==> src/rtl/dual_issue_queue.sv <==
// Dual-issue instruction queue: fetch pushes 0-2 per cycle, the hazard stage consumes 0-2 of the oldest pair.
// Latency: 1 cycle push-to-output; 0 cycles from empty when DUAL_ISSUE_QUEUE_BYPASS_EN is defined.
// Backpressure: push_ready drops when fewer than 2 slots are free; a rejected push is dropped whole.
module dual_issue_queue #(
    parameter int DEPTH      = 8,
    parameter int INST_WIDTH = 32,
    parameter int ADDR_WIDTH = 16,
    parameter int ID_WIDTH   = 8
) (
    input  logic                    clk,
    input  logic                    reset,
    input  logic                    flush,
    input  logic [1:0]              push_count,
    input  logic [INST_WIDTH-1:0]   push_inst0,
    input  logic [INST_WIDTH-1:0]   push_inst1,
    input  logic [ADDR_WIDTH-1:0]   push_pc0,
    input  logic [ADDR_WIDTH-1:0]   push_pc1,
    output logic                    push_ready,
    input  logic [1:0]              pop_count,
    output logic [INST_WIDTH-1:0]   instruction0_out,
    output logic [INST_WIDTH-1:0]   instruction1_out,
    output logic [ADDR_WIDTH-1:0]   pc0_out,
    output logic [ADDR_WIDTH-1:0]   pc1_out,
    output logic [ID_WIDTH-1:0]     id0_out,
    output logic [ID_WIDTH-1:0]     id1_out,
    output logic [1:0]              valid_out,
    output logic [$clog2(DEPTH):0]  count_out
);
    localparam int PW = $clog2(DEPTH);

    logic [INST_WIDTH-1:0] inst_mem [DEPTH];
    logic [ADDR_WIDTH-1:0] pc_mem   [DEPTH];
    logic [ID_WIDTH-1:0]   id_mem   [DEPTH];

    logic [PW-1:0]       rd_ptr, wr_ptr, rd_ptr1;
    logic [PW:0]         count, avail, pop_eff;
    logic [ID_WIDTH-1:0] next_id, id_b;
    logic [1:0]          push_n, pop_req;

    // Id 0 is reserved for bubbles, so the counter skips it on wrap.
    function automatic logic [ID_WIDTH-1:0] id_inc(input logic [ID_WIDTH-1:0] v);
        return (v == '1) ? ID_WIDTH'(1) : v + ID_WIDTH'(1);
    endfunction

    assign push_ready = (count <= (PW+1)'(DEPTH - 2));
    assign push_n     = !push_ready ? 2'd0 : (push_count == 2'd3) ? 2'd2 : push_count;
    assign pop_req    = (pop_count == 2'd3) ? 2'd2 : pop_count;
    assign id_b       = id_inc(next_id);
    assign rd_ptr1    = rd_ptr + PW'(1);
    assign count_out  = count;

`ifdef DUAL_ISSUE_QUEUE_BYPASS_EN
    logic bypass;
    assign bypass = (count == '0) && !flush && (push_n != 2'd0);
    assign avail  = bypass ? (PW+1)'(push_n) : count;
`else
    assign avail  = count;
`endif

    assign pop_eff = ((PW+1)'(pop_req) > avail) ? avail : (PW+1)'(pop_req);

    always_comb begin
        instruction0_out = '0;
        instruction1_out = '0;
        pc0_out          = '0;
        pc1_out          = '0;
        id0_out          = '0;
        id1_out          = '0;
        valid_out        = '0;
        if (count != '0) begin
            instruction0_out = inst_mem[rd_ptr];
            pc0_out          = pc_mem[rd_ptr];
            id0_out          = id_mem[rd_ptr];
            valid_out[0]     = 1'b1;
        end
        if (count >= (PW+1)'(2)) begin
            instruction1_out = inst_mem[rd_ptr1];
            pc1_out          = pc_mem[rd_ptr1];
            id1_out          = id_mem[rd_ptr1];
            valid_out[1]     = 1'b1;
        end
`ifdef DUAL_ISSUE_QUEUE_BYPASS_EN
        if (bypass) begin
            instruction0_out = push_inst0;
            pc0_out          = push_pc0;
            id0_out          = next_id;
            valid_out[0]     = 1'b1;
            if (push_n == 2'd2) begin
                instruction1_out = push_inst1;
                pc1_out          = push_pc1;
                id1_out          = id_b;
                valid_out[1]     = 1'b1;
            end
        end
`endif
    end

    // Bypassed entries are written like any push; rd_ptr then skips the ones consumed.
    always_ff @(posedge clk or negedge reset) begin
        if (!reset) begin
            rd_ptr  <= '0;
            wr_ptr  <= '0;
            count   <= '0;
            next_id <= ID_WIDTH'(1);
        end else if (flush) begin
            rd_ptr  <= '0;
            wr_ptr  <= '0;
            count   <= '0;
        end else begin
            wr_ptr <= wr_ptr + PW'(push_n);
            rd_ptr <= rd_ptr + pop_eff[PW-1:0];
            count  <= count + (PW+1)'(push_n) - pop_eff;
            if (push_n == 2'd1)
                next_id <= id_b;
            else if (push_n == 2'd2)
                next_id <= id_inc(id_b);
        end
    end

    always_ff @(posedge clk) begin
        if (!flush && push_n != 2'd0) begin
            inst_mem[wr_ptr] <= push_inst0;
            pc_mem[wr_ptr]   <= push_pc0;
            id_mem[wr_ptr]   <= next_id;
        end
        if (!flush && push_n == 2'd2) begin
            inst_mem[wr_ptr + PW'(1)] <= push_inst1;
            pc_mem[wr_ptr + PW'(1)]   <= push_pc1;
            id_mem[wr_ptr + PW'(1)]   <= id_b;
        end
    end
endmodule

==> config.mk <==
export PLATFORM = ihp-sg13g2
export DESIGN_NAME = dual_issue_queue
export DESIGN_NICKNAME = d
export VERILOG_FILES = /design/src/rtl/dual_issue_queue.sv
export SDC_FILE = /design/constraint.sdc
export NUM_CORES = 1
export LEC_CHECK = 0
export BUFFER_PORTS_ARGS = -buffer_cell sg13g2_buf_2
export CORE_MARGIN = 22
export CORE_UTILIZATION = 55
export CTS_BUF_LIST = sg13g2_buf_8 sg13g2_buf_16
export DETAILED_ROUTE_END_ITERATION = 8
export HOLD_SLACK_MARGIN = 0.1
export PLACE_DENSITY = 0.81
export SLEW_MARGIN = 10
export SYNTH_ARGS = -nofsm -noshare
export SYNTH_HDL_FRONTEND = slang
export SYNTH_SLANG_ARGS = --single-unit
==> constraint.sdc <==
create_clock -name clk -period 1.4 [get_ports clk]
set_input_delay 0.14 -clock clk [delete_from_list [all_inputs] [get_ports clk]]
set_output_delay 0.14 -clock clk [all_outputs]
set_load 0.03 [all_outputs]
==> results_dict.tcl, run 1 <==
set metrics [dict create \
    crit_path_start_kind "flop" \
    root_buffer "buf_16" \
    slew_viol_final 0 \
    fin_crit_sh_pct 134 \
    grt_max_degree 17 \
    die-area_um2 131000 \
    gp_congestion 0.532 \
    synth_top_area_cell "dfrbpq_1" \
    ys_top_cells_by_count "nor2_1 (495), dfrbpq_1 (466), a21oi_1 (424)" \
    crit_fanout 8 \
    rows 83 \
    drv_cap 0 \
    io_pins 222 \
    yosys.area.top_type_share_pct 41.1 \
    hp-class "in2reg" \
    portBuffers 221 \
    placed_cell_area_um2 64200 \
    ys.flop_type "dfrbpq_1" \
    endpoint_kind "output pin" \
    ys_ff_latch 466 \
    grt_pass1_vias 30593 \
    fmax_mhz 534 \
    syn_area_um2 55500 \
    drc 0 \
    insertion_delay_ps 340 \
    dp_cells 4389 \
    finalClockSkew_ps 14.5 \
    antenna_cells 0 \
    max_slew.worst_pin.slew_ps 329 \
    nets 4814 \
    cp.required_ps 1260 \
    yosysSeqAreaShare_pct 41.1 \
    n_fill_cell 2891 \
    die_x_um 362 \
    grt_setup_unrepaired "yes" \
    grt_first_pass_wirelength_um 246000 \
    viasPerCell 7.58 \
    grt_remaining_overflow 0 \
    clk_path_buf_depth 3 \
    initial_core_util_pct 55.8 \
    antenna_found_initial 0 \
    synth_cells 3546 \
    core_area_um2 99500 \
    fin_crit_ps 1870 \
    avgSynthCellArea_um2 15.7 \
    synth.most_common_cell "nor2_1" \
    finalHoldViolations 0 \
    finalPower_mw 86.9 \
    avgRoutedWirePerCell_um 42.9 \
    peakVddDrop_uv 16800 \
    drtAntennaViolNets 0 \
    path_class "reg2out" \
    power_leakage_nw 2250 \
    power.density_nw_per_um2 1080 \
    cts_max_level 4 \
    drive_above_1_share_pct 28.1 \
    grt.total_usage_pct 16.2 \
    worst_slack_ps -474 \
    crit_arrival_ps 1730 \
    violations "fanout limit, setup timing" \
    synth.area.top_cells "dfrbpq_1 (41%), mux4_1 (7.8%), a21oi_1 (6.9%)" \
    fin_cells 4715 \
    clock_sinks 466 \
    well_tap_count 0 \
    dr_total_vias 35718 \
    syn2layout_area_growth_pct 44.7 \
    setup_viol 572 \
    slew_headroom_pct 86.9 \
    final_area_um2 80300 \
    synth.distinct_cells 37 \
    die_y_um 362 \
    status "complete, but fails checks" \
    firstDrtPassIters 5 \
    cts_tree "built" \
    yosysWarningCount 1 \
    clk_pin_slew_ps 30 \
    drt_iter0_drc 4583 \
    dp_hpwl_um 106000 \
    drt_wl_total_um 202000 \
    dpl_worst_slack_ps -190 \
    numCtsBuffers 76 \
    drv_fanout 1 \
]
## final timing paths
| check | from | endpoint | slack (ps) | cells after the start |
|---|---|---|---|---|
| worst max-delay path | rd_ptr[1] | pc0_out[1] | -470 | 10 |
| worst max register to register | count_out[2] | id_mem[2][4] | -330 | 13 |
| max in group asynchronous | reset | next_id[3] | 570 | 3 |
| worst min register to register | inst_mem[7][25] | inst_mem[7][25] | 290 | 2 |
| worst min-delay path | flush | count_out[0] | 200 | 3 |
| min in group asynchronous | reset | rd_ptr[2] | 440 | 2 |
## power breakdown
part,switching [mW],internal [mW],total [mW]
Clock,4.66,8.51,13.2
Sequential,3.70,26.5,30.2
Combinational,21.5,22.1,43.5
Total,29.8,57.1,86.9
## worst max-delay path: stages, from the launching register on
cell and delay [ps]:
dfrbpq_2 210, buf_16 100, buf_8 90, buf_16 90, buf_16 90, buf_2 100, and2_1 80, a21oi_1 180
mux4_1 300, nor2_2 70, buf_8 90
## cell usage in the layout (no fill, tap or decap), drive strengths merged
master       instances
and2               380
dlygate4sd3         98
a21o                 6
or2                  2
dfrbpq             466
nand4                3
nor4                 8
xor2                 1
nand2              265
xnor2               23
nor2b               19
nand2b             103
mux2               197
buf               1057
a21oi              425
a221oi              40
nor2               495
mux4               114
tiehi              448
inv                 49
or3                  1
nand3b               5
nor3               131
and3                 5
or4                  2
a22oi               24
o21ai              339
nand3                9
## flip-flops by register name (all words and copies together), names as in the netlist
| name | count |
|---|---|
| count_out | 4 |
| next_id | 8 |
| wr_ptr | 3 |
| rd_ptr | 3 |
| id_mem | 64 |
| inst_mem | 256 |
| pc_mem | 128 |
## kinds of logic (layout without fill, tap and decap cells)
family | Yosys count | count (layout) | synth area share (%)
XOR/XNOR | 24 | 24 | 0.628
AO/OA/AOI/OAI | 834 | 834 | 14.2
flip-flops | 466 | 466 | 41.1
AND/OR/NAND/NOR | 1428 | 1428 | 21.1
buffers and inverters | 482 | 1204 | 8.66
multiplexers | 311 | 311 | 14.3
other | 1 | 448 | 0.0131
## metal layers
layer   routed length, µm  track usage [%]  up-vias
Metal5               1710                0        -
Metal4              35900             2.42      215
Metal3              75100             23.7     4090
Metal2              89700             40.7    16970
Metal1                  -                -    14443
## final cells by class
type | instances | area, µm² | share of cell area, %
clock buffers | 82 | 3720 | 4.63
repair buffers | 1073 | 20300 | 25.3
multi-input cells | 2597 | 29900 | 37.2
inverters | 49 | 288 | 0.359
flip-flops and latches | 466 | 22800 | 28.4
tie cells | 448 | 3250 | 4.05
## per-stage QoR
| step | util (%) | hold WS [ps] | setup TNS [ps] |
|---|---|---|---|
| finish | 80.7 | 197 | -122080 |
| global route | 80.7 | 158 | -161520 |
| CTS | 76.0 | 119 | -44220 |
| detailed placement | 64.5 | 276 | -26950 |
| global placement | 64.5 | 271 | -17320 |
| floorplan | - | 237 | -13940 |
## what timing repair did
| action | in CTS | in global routing |
|---|---|---|
| cloned | 0 | 0 |
| pin swaps | 114 | 180 |
| endpoints found under the hold margin | 331 | 0 |
| hold buffers | 98 | 0 |
| setup endpoints to repair | 454 | 571 |
| gates resized for setup | 670 | 549 |
| setup buffers | 83 | 74 |
Power figures use the tool's default switching activity.
==> run 2, diff against run 1 <==
--- a/config.mk
+++ b/config.mk
@@ -6,8 +6,10 @@
 export NUM_CORES = 1
 export LEC_CHECK = 0
 export BUFFER_PORTS_ARGS = -buffer_cell sg13g2_buf_2
+export CELL_PAD_IN_SITES_DETAIL_PLACEMENT = 1
+export CELL_PAD_IN_SITES_GLOBAL_PLACEMENT = 2
 export CORE_MARGIN = 22
-export CORE_UTILIZATION = 55
+export CORE_UTILIZATION = 37
 export CTS_BUF_LIST = sg13g2_buf_8 sg13g2_buf_16
 export DETAILED_ROUTE_END_ITERATION = 8
 export HOLD_SLACK_MARGIN = 0.1
==> run 2 against run 1 <==
  * Utilization is 25 points lower
  * Highest routed layer unchanged
  * Clock skew is 6.5 ps lower
  * The run still ends with fanout limit, setup timing unresolved
  * Global-route usage is 5.1 points lower
  * Die area is 42% higher
  * Critical path type is now reg2reg
  * First-iteration DRC count is 67% lower
  * Non-clock buffer count is 59 higher
==> results_dict.tcl, run 2 (synthesis gave the netlist of run 1 again) <==
set metrics [dict create \
    crit_fanout 7 \
    drt_iter0_drc 1502 \
    avgRoutedWirePerCell_um 36.9 \
    initial_core_util_pct 37.2 \
    nets 4873 \
    dr_total_vias 29417 \
    die_x_um 431 \
    portBuffers 221 \
    final_area_um2 83500 \
    power.density_nw_per_um2 1010 \
    final_cell_mix "dfrbpq_1 (459), tiehi (448), and2_1 (375)" \
    root_buffer "buf_16" \
    cts_max_level 4 \
    drt_wl_total_um 176000 \
    slowest_stage "dfrbpq_2" \
    max_slew.worst_pin.slew_ps 314 \
    cp.required_ps 1600 \
    fmax_mhz 568 \
    core_area_um2 149000 \
    crit_arrival_ps 1960 \
    whs_ps 173 \
    drv_cap 0 \
    grt_remaining_overflow 0 \
    hp-class "in2reg" \
    slew_viol_final 0 \
    power_leakage_nw 4540 \
    fin_cells 4774 \
    io_pins 222 \
    violations "fanout limit, setup timing" \
    finalHoldViolations 0 \
    n_fill_cell 9233 \
    syn2layout_area_growth_pct 50.4 \
    reg_top3 "inst_mem: 256 flops, pc_mem: 128 flops, id_mem: 64 flops" \
    critPathBufInv 8 \
    setup_viol 568 \
    crit_top_cell "buf_16" \
    top_register "inst_mem" \
    drive_above_1_share_pct 29.4 \
    path_class "reg2reg" \
    setup_tns_ps -139860 \
    rows 102 \
    peakVddDrop_uv 25200 \
    layout_commonest_cell "dfrbpq_1" \
    viasPerCell 6.16 \
    cts_tree "built" \
    fin_crit_sh_pct 126 \
    insertion_delay_ps 340 \
    dp_cells 4437 \
    die-area_um2 186000 \
    grt.total_usage_pct 11.1 \
    slew_headroom_pct 87.5 \
    endpoint_kind "flop" \
    placed_cell_area_um2 65300 \
    dp_hpwl_um 123000 \
    crit_path_start_kind "flop" \
    gp_congestion 0.491 \
    slowest_delay_ps 190 \
    die_y_um 431 \
    antenna_found_initial 0 \
    clk_path_buf_depth 3 \
    grt_pass1_vias 29563 \
    drc 0 \
    status "complete, but fails checks" \
    drtAntennaViolNets 0 \
    antenna_cells 0 \
    clock_sinks 466 \
    crit_family "buffers and inverters" \
    grt_first_pass_wirelength_um 236000 \
    firstDrtPassIters 5 \
    grt_setup_unrepaired "yes" \
    clk_pin_slew_ps 30 \
    worst_slack_ps -361 \
    finalClockSkew_ps 8.03 \
    numCtsBuffers 76 \
    path_cells "buf_1 > and3_2 > buf_1 > buf_2 > nor4_2 > a21o_2 > nand3b_1 > buf_2 > buf_16 > buf_16 > buf_16 > buf_8 > o21ai_1" \
    largest_reg_flops 256 \
    drv_fanout 1 \
    grt_max_degree 17 \
    well_tap_count 0 \
    fin_crit_ps 1760 \
]
[run 2: changes by cell type in the layout (fill, tap and decap cells not counted), sizes merged]
cell and change:
buf +60, dlygate4sd3 -1
[run 2: per-stage QoR]
stage / utilization (%) / power [mW] / setup WS, ps
after floorplan: - / 46.8 / -127
after global placement: 43.8 / 58.2 / -194
after detailed placement: 43.8 / 58.9 / -212
after CTS: 49.2 / 76.9 / -388
after global routing: 56.0 / 88.1 / -543
final: 56.0 / 84.5 / -361
[run 2: worst paths after layout]
check / depth (start not counted) / start / end / slack (ps)
min: 5 / pop_count[0] / count_out[3] / 170
min in group asynchronous: 2 / reset / count_out[2] / 410
min reg2reg: 2 / pc_mem[3][9] / pc_mem[3][9] / 280
max: 13 / count_out[2] / inst_mem[5][30] / -360
max in group asynchronous: 3 / reset / next_id[4] / 610
max reg2reg: 13 / count_out[2] / inst_mem[5][30] / -360
[run 2: worst register-to-register path: cells and delay by family, from the launching register on]
kind / cells / stage delay (ps)
buffers and inverters: 8 / 720
and+or+nand+nor: 3 / 440
DFF: 1 / 190
AOI/OAI and AO/OA: 2 / 280
[run 2: area by class of cell]
class / count / area (µm²) / share of cell area [%]
Tie cell: 448 / 3250 / 3.90
Timing Repair Buffer: 1132 / 23100 / 27.7
Inverter: 49 / 312 / 0.374
Clock buffer: 82 / 3720 / 4.46
Multi-Input combinational cell: 2597 / 30200 / 36.2
Sequential cell: 466 / 22800 / 27.4
[run 2: power by group]
| part | switching [mW] | internal (mW) |
|---|---|---|
| clock network | 4.61 | 8.51 |
| registers | 3.11 | 26.5 |
| logic | 19.0 | 22.8 |
| total | 26.7 | 57.8 |
[run 2: metal layers]
layer   wire [µm]  track usage (%)  vias up
Metal3      73500             17.8      710
Metal1          -                -    14539
Metal2      96200             27.3    14161
Metal4       6310            0.126        7
Metal5        113                0        -
[run 2: what timing repair did]
item,in CTS,in global routing
hold buffers,97,0
endpoints found under the hold margin,375,0
resized for setup,378,967
setup buffers,8,164
setup endpoints to repair,531,564
pin swaps,32,336
